**src/rtl/ysyx_23060240_pkg.sv**
```systemverilog
// rtl/ysyx_23060240_pkg.sv - shared ctrl codes, LSU state enum and access-size helpers
package ysyx_23060240_pkg;

    // Same encoding as the memory stage's memory_rd_ctrl field.
    localparam logic [2:0] OP_LB  = 3'b001;
    localparam logic [2:0] OP_LBU = 3'b010;
    localparam logic [2:0] OP_LH  = 3'b011;
    localparam logic [2:0] OP_LHU = 3'b100;
    localparam logic [2:0] OP_LW  = 3'b101;

    typedef enum logic [1:0] {
        LSU_IDLE,
        LSU_REQ,
        LSU_WAIT,
        LSU_RESP
    } lsu_state_t;

    typedef enum logic [1:0] {
        SZ_BYTE,
        SZ_HALF,
        SZ_WORD
    } lsu_size_t;

    // Stores only define 001/011/101; every other code falls back to word width.
    function automatic lsu_size_t op_size(input logic [2:0] op, input logic is_store);
        lsu_size_t size;
        case (op)
            OP_LB:   size = SZ_BYTE;
            OP_LBU:  size = is_store ? SZ_WORD : SZ_BYTE;
            OP_LH:   size = SZ_HALF;
            OP_LHU:  size = is_store ? SZ_WORD : SZ_HALF;
            default: size = SZ_WORD;
        endcase
        return size;
    endfunction

    function automatic logic op_signed(input logic [2:0] op);
        return (op == OP_LB) || (op == OP_LH);
    endfunction

endpackage

```
**src/rtl/ysyx_23060240_lsu_align.sv**
```systemverilog
// rtl/ysyx_23060240_lsu_align.sv - store lane shift/mask, load shift/extend, alignment check
module ysyx_23060240_lsu_align
    import ysyx_23060240_pkg::*;
(
    input  logic [2:0]  op,
    input  logic        is_store,
    input  logic [1:0]  addr_lo,
    input  logic [31:0] store_data,
    input  logic [31:0] raw_data,
    output logic [31:0] lane_wdata,
    output logic [7:0]  wmask,
    output logic [31:0] load_data,
    output logic        misalign
);

    lsu_size_t   size;
    logic [3:0]  base_mask;
    logic [3:0]  lane_mask;
    logic [31:0] shifted;
    logic        sext;

    assign size = op_size(op, is_store);
    assign sext = op_signed(op);

    always_comb begin
        base_mask = 4'b1111;
        misalign  = 1'b0;
        case (size)
            SZ_BYTE: begin
                base_mask = 4'b0001;
                misalign  = 1'b0;
            end
            SZ_HALF: begin
                base_mask = 4'b0011;
                misalign  = addr_lo[0];
            end
            default: begin
                base_mask = 4'b1111;
                misalign  = |addr_lo;
            end
        endcase
    end

    assign lane_mask  = base_mask << addr_lo;
    assign wmask      = {4'b0000, lane_mask};
    assign lane_wdata = store_data << {addr_lo, 3'b000};
    assign shifted    = raw_data >> {addr_lo, 3'b000};

    always_comb begin
        load_data = shifted;
        case (size)
            SZ_BYTE: load_data = {{24{sext & shifted[7]}}, shifted[7:0]};
            SZ_HALF: load_data = {{16{sext & shifted[15]}}, shifted[15:0]};
            default: load_data = shifted;
        endcase
    end

endmodule

```
**src/rtl/ysyx_23060240_lsu.sv**
```systemverilog
// rtl/ysyx_23060240_lsu.sv - single-outstanding load/store unit sequencing FSM
module ysyx_23060240_lsu
    import ysyx_23060240_pkg::*;
#(
    parameter int ADDR_W = 32,
    parameter int DATA_W = 32
) (
    input  logic              clk,
    input  logic              rst,
    input  logic              in_valid,
    output logic              in_ready,
    input  logic              in_is_store,
    input  logic [2:0]        in_op,
    input  logic [ADDR_W-1:0] in_addr,
    input  logic [DATA_W-1:0] in_wdata,
    input  logic [4:0]        in_rd,
    output logic              mem_req_valid,
    input  logic              mem_req_ready,
    output logic              mem_req_we,
    output logic [ADDR_W-1:0] mem_req_addr,
    output logic [DATA_W-1:0] mem_req_wdata,
    output logic [7:0]        mem_req_wmask,
    input  logic              mem_rsp_valid,
    input  logic [DATA_W-1:0] mem_rsp_rdata,
    output logic              out_valid,
    input  logic              out_ready,
    output logic [DATA_W-1:0] out_rdata,
    output logic [4:0]        out_rd,
    output logic              out_we,
    output logic              out_misalign
);

    lsu_state_t  state;
    logic [2:0]  op_q;
    logic        store_q;
    logic [1:0]  addr_lo_q;
    logic [4:0]  rd_q;

    logic        idle;
    logic [2:0]  al_op;
    logic        al_store;
    logic [1:0]  al_addr_lo;
    logic [31:0] al_wdata;
    logic [7:0]  al_wmask;
    logic [31:0] al_load;
    logic        al_misalign;

    // One align instance: fed from the inputs while accepting, from latched fields afterwards.
    assign idle       = (state == LSU_IDLE);
    assign al_op      = idle ? in_op       : op_q;
    assign al_store   = idle ? in_is_store : store_q;
    assign al_addr_lo = idle ? in_addr[1:0] : addr_lo_q;

    ysyx_23060240_lsu_align u_align (
        .op         (al_op),
        .is_store   (al_store),
        .addr_lo    (al_addr_lo),
        .store_data (in_wdata),
        .raw_data   (mem_rsp_rdata),
        .lane_wdata (al_wdata),
        .wmask      (al_wmask),
        .load_data  (al_load),
        .misalign   (al_misalign)
    );

    always_ff @(posedge clk or posedge rst) begin
        if (rst) begin
            state         <= LSU_IDLE;
            op_q          <= '0;
            store_q       <= 1'b0;
            addr_lo_q     <= '0;
            rd_q          <= '0;
            in_ready      <= 1'b1;
            mem_req_valid <= 1'b0;
            mem_req_we    <= 1'b0;
            mem_req_addr  <= '0;
            mem_req_wdata <= '0;
            mem_req_wmask <= '0;
            out_valid     <= 1'b0;
            out_rdata     <= '0;
            out_rd        <= '0;
            out_we        <= 1'b0;
            out_misalign  <= 1'b0;
        end else begin
            case (state)
                LSU_IDLE: begin
                    if (in_valid) begin
                        op_q      <= in_op;
                        store_q   <= in_is_store;
                        addr_lo_q <= in_addr[1:0];
                        rd_q      <= in_rd;
                        in_ready  <= 1'b0;
                        if (al_misalign) begin
                            state        <= LSU_RESP;
                            out_valid    <= 1'b1;
                            out_misalign <= 1'b1;
                            out_we       <= 1'b0;
                            out_rdata    <= '0;
                            out_rd       <= in_rd;
                        end else begin
                            state         <= LSU_REQ;
                            mem_req_valid <= 1'b1;
                            mem_req_we    <= in_is_store;
                            mem_req_addr  <= in_addr;
                            mem_req_wdata <= al_wdata;
                            mem_req_wmask <= al_wmask;
                        end
                    end
                end
                LSU_REQ: begin
                    if (mem_req_ready) begin
                        mem_req_valid <= 1'b0;
                        if (mem_rsp_valid) begin
                            state        <= LSU_RESP;
                            out_valid    <= 1'b1;
                            out_misalign <= 1'b0;
                            out_we       <= !store_q;
                            out_rdata    <= store_q ? '0 : al_load;
                            out_rd       <= rd_q;
                        end else begin
                            state <= LSU_WAIT;
                        end
                    end
                end
                LSU_WAIT: begin
                    if (mem_rsp_valid) begin
                        state        <= LSU_RESP;
                        out_valid    <= 1'b1;
                        out_misalign <= 1'b0;
                        out_we       <= !store_q;
                        out_rdata    <= store_q ? '0 : al_load;
                        out_rd       <= rd_q;
                    end
                end
                LSU_RESP: begin
                    if (out_ready) begin
                        state     <= LSU_IDLE;
                        out_valid <= 1'b0;
                        in_ready  <= 1'b1;
                    end
                end
            endcase
        end
    end

endmodule

```
**config.mk**
```make
export PLATFORM = asap7
export DESIGN_NAME = ysyx_23060240_lsu
export DESIGN_NICKNAME = d
export VERILOG_FILES = /design/src/rtl/ysyx_23060240_pkg.sv /design/src/rtl/ysyx_23060240_lsu_align.sv /design/src/rtl/ysyx_23060240_lsu.sv
export SDC_FILE = /design/constraint.sdc
export NUM_CORES = 1
export LEC_CHECK = 0
export BUFFER_PORTS_ARGS = -buffer_cell BUFx2_ASAP7_75t_R
export CELL_PAD_IN_SITES_DETAIL_PLACEMENT = 0
export CELL_PAD_IN_SITES_GLOBAL_PLACEMENT = 1
export CORE_ASPECT_RATIO = 1.25
export CORE_UTILIZATION = 42
export CORNER = WC
export DETAILED_ROUTE_END_ITERATION = 12
export PLACE_DENSITY = 0.85
export SETUP_SLACK_MARGIN = 20.0
export SLEW_MARGIN = 20
export SYNTH_ARGS = -nofsm -noshare
export SYNTH_HDL_FRONTEND = slang
export SYNTH_SLANG_ARGS = --single-unit
```
**constraint.sdc**
```tcl
# times in ps, capacitances in fF
create_clock -name clk -period 1037 [get_ports clk]
set_input_delay 155.55 -clock clk [delete_from_list [all_inputs] [get_ports clk]]
set_output_delay 155.55 -clock clk [all_outputs]
set_load 1 [all_outputs]
```
==> out/metrics.csv <==
stage,metric,value,unit
outcome,status,"finished, final reports clean",
run,max_cap viols,0,
timing,Final Hold Viols,0,
logic_synthesis,"top cells by count, synth","124 x DFFASRHQNx1, 123 x INVx1, 90 x AO21x1, 71 x AND3x1, 61 x NAND2x1",
placement,Place WS,226,ps
setup_path,"critical path fanouts, max",56,
timing,Post-Route Skew,8.69,ps
setup_path,Worst path max stage delay,162,ps
setup_path,worst endpoint required time,1126,ps
logic_synthesis,Synth Cell Area,105,sq um
floorplan,Cell Rows,65,
timing,FMAX,1260,MHz
timing,worst slew pin tran,251,ps
layout,Area Overhead vs Synth,25.2,%
timing,Final Critical Period,792,ps
drt,DR iter-0 viols,205,
drt,final wirelength,2.64,mm
logic_synthesis,XOR/XNOR Fraction of Synth Area,0.00611,
drt,DRC Markers,0,
clock_network,Sinks on Clock Net,124,
logic_synthesis,Ys Warns,1,
grt,GRT Total Usage,0.0995,
logic_synthesis,Syn Inst Count,755,
floorplan,I/O Pins,226,
placement,hpwl dp,1.98,mm
floorplan,Core Area,247,sq um
drt,M3 WL,1.31,mm
logic_synthesis,Post-synth ARST share,1.00,
logic_synthesis,Compound-Gate Fraction of Synth Area,0.288,
clock_network,CTS tree,done,
hold_path,worst min path class,input port to async pin,
setup_path,Slowest cell on crit path,DFFASRHQNx1,
timing,fin crit share,0.764,
setup_path,CP endpoint kind,flop,
power_and_ir_drop,Clk pwr share,0.163,
timing,Setup TNS,0,ps
clock_network,H-Tree Depth,4,
logic_synthesis,Simple-Gate Fraction of Synth Area,0.154,
power_and_ir_drop,largest vdd supply drop,1.47,mV
floorplan,Initial Util,0.424,
logic_synthesis,adder-cell share of the synthesized area,0,
drt,ANT nets after route,0,
timing,min setup slack post-route,245,ps
drt,Avg WL per Cell,2.16,um
clock_network,hold_buf cts,0,
logic_synthesis,sequential-to-total area share from yosys stat,0.448,
clock_network,CTS-repair resized insts,0,
power_and_ir_drop,sequential share of power,0.298,
grt,vias in the first global route,7464,
clock_network,CTS buffer count,17,
power_and_ir_drop,NetSw,0.275,mW
clock_network,clock slew at reported path FFs,21,ps
logic_synthesis,Avg Inst Size Synth,0.139,sq um
timing,final max-slew violation count,0,
clock_network,Clock Latency Late Sink,123,ps
grt,first-pass GRT wire length,4.00,mm
timing,Relative slew margins,0.216,
layout,number of diodes,0,
clock_network,maximum clock path buffer count,2,
logic_synthesis,main combinational cell family by area after synthesis,compound AO/OA/AOI/OAI gates,
setup_path,Most common cell on crit path,NAND2x1,
logic_synthesis,Synth area leaders,"DFFASRHQNx1 45%, AO21x1 7.5%, AND3x1 5.9%, OA21x2 5.4%, INVx1 5.1%",
setup_path,Worst setup SP type,flop,
power_and_ir_drop,Static Leakage,1270,nW
setup_path,CP Class,flop to flop,
layout,Final nets,1189,
floorplan,Die Wd,16.1,um
logic_synthesis,Yosys reg bits,124,
floorplan,Die H,19.7,um
drt,wl on M2,907,um
timing,setup violators final,0,
logic_synthesis,prevailing post-synth register cell,DFFASRHQNx1,
placement,port bufs,221,
floorplan,Die ar.,317,sq um
power_and_ir_drop,Tot Pwr,0.721,mW
clock_network,Clock Root Buffer,BUFx4,
logic_synthesis,"area leader, netlist",DFFASRHQNx1,
drt,first-pass iteration count of the detailed router,4,
layout,share of layout cells above drive strength 1,0.346,
logic_synthesis,synth unique cells,42,
logic_synthesis,Synth top area share,0.448,
placement,RD Place Congestion,0.572,
grt,Overflow after GRT,0,
drt,Via Count,8306,
drt,number of vias per cell,6.81,
power_and_ir_drop,switch share,0.381,
drt,M4 routed WL,262,um
clock_network,post-CTS setup buffers,0,
setup_path,crit path DAT,881,ps
logic_synthesis,"count leader, synth",DFFASRHQNx1,
timing,RSZ-0062 raised after global routing,no,
setup_path,crit-path cells,"AND2x4, NAND2x2, NAND2x1, NAND2x1, AO31x2, BUFx6f, AO22x1",
layout,fill count,1368,
grt,largest net degree at the start of global routing,86,
power_and_ir_drop,Pwr Density,5480,nW/um^2
power_and_ir_drop,Pint,0.445,mW
power_and_ir_drop,Comb pwr share,0.539,
-- area by class of cell --
class | instances | area (sq um) | share of cell area
sequential | 124 | 47.0 | 0.358
multi-input combinational | 449 | 47.0 | 0.357
timing repair buffer | 235 | 17.5 | 0.133
tie | 128 | 5.60 | 0.0426
inverter | 123 | 5.42 | 0.0413
clock buffer | 27 | 4.80 | 0.0365
tap | 130 | 3.79 | 0.0288
clock inverter | 4 | 0.306 | 0.00233
-- sequential cells by signal (all words and copies together) (netlist names) --
register	count
mem_req_addr	32
mem_req_wmask	4
mem_req_we	1
mem_req_valid	1
state	2
out_we	1
op_q	3
out_misalign	1
rd_q	5
out_rdata	32
out_valid	1
in_ready	1
store_q	1
out_rd	5
addr_lo_q	2
mem_req_wdata	32
-- layout by cell type (no fill, tap or decap), drive strengths merged, types with 3 or more instances in the layout --
| cell type | count |
|---|---|
| AOI22 | 9 |
| NAND2 | 65 |
| AO22 | 33 |
| AO221 | 10 |
| TIELO | 4 |
| OR3 | 9 |
| OR2 | 3 |
| INV | 127 |
| DFFASRHQN | 124 |
| AND3 | 71 |
| TIEHI | 124 |
| AOI221 | 10 |
| OA21 | 56 |
| BUF | 262 |
| NOR2 | 10 |
| OAI21 | 9 |
| OA211 | 9 |
| AND2 | 15 |
| AO21 | 90 |
| AOI21 | 34 |
-- layer usage --
metal	GRT usage	up-vias	part of all wire
M2	0.210	4502	0.34
M4	0.0362	158	0.099
M5	0.0399	0	0.062
M3	0.201	580	0.49
M7	0	-	0
M1	-	3066	-
M6	0	0	0
-- path summary, 6_finish.rpt --
path | from | end | slack (ps) | depth (start not counted)
max in group asynchronous | rst | mem_req_addr[8] | 764 | 3
min in group clk | in_addr[3] | mem_req_addr[3] | 66 | 2
worst max-delay path | state[0] | mem_req_wdata[1] | 245 | 7
worst min-delay path | rst | out_we | 62 | 2
worst max register to register | state[0] | mem_req_wdata[1] | 245 | 7
worst min register to register | mem_req_wmask[1] | mem_req_wmask[1] | 84 | 1
-- power groups by stage --
stage	clock network [mW]	logic [mW]	registers, mW
3_3_place_gp	0	0.382	0.216
3_5_place_dp	0	0.385	0.217
6_report	0.118	0.388	0.215
2_1_floorplan	0	0.320	0.211
4_1_cts	0.119	0.386	0.215
5_1_grt	0.123	0.408	0.218
-- logic make-up after synthesis --
kind of cell	Yosys count
AOI/OAI and AO/OA	267
xor gates and xnor gates	4
buffers and inverters	180
DFF	124
other	2
and+or+nand+nor	178
-- worst max-delay path: cells and delay by family, from the launching register on --
family | cells | cell delay (ps)
buf+inv | 1 | 107
flops | 1 | 162
compound gates | 2 | 195
simple gates | 4 | 265
-- stage by stage --
stage                     std cells  instance area [sq um]  utilization  hold WS [ps]
after global routing           1220                    131        0.531          55.6
after floorplan                 881                    110            -          80.9
final                          1220                    131        0.531          61.7
after CTS                      1218                    131        0.530          59.8
after detailed placement       1187                    126        0.510          84.9
after global placement         1187                    126        0.510          84.0
Power figures use the tool's default switching activity.
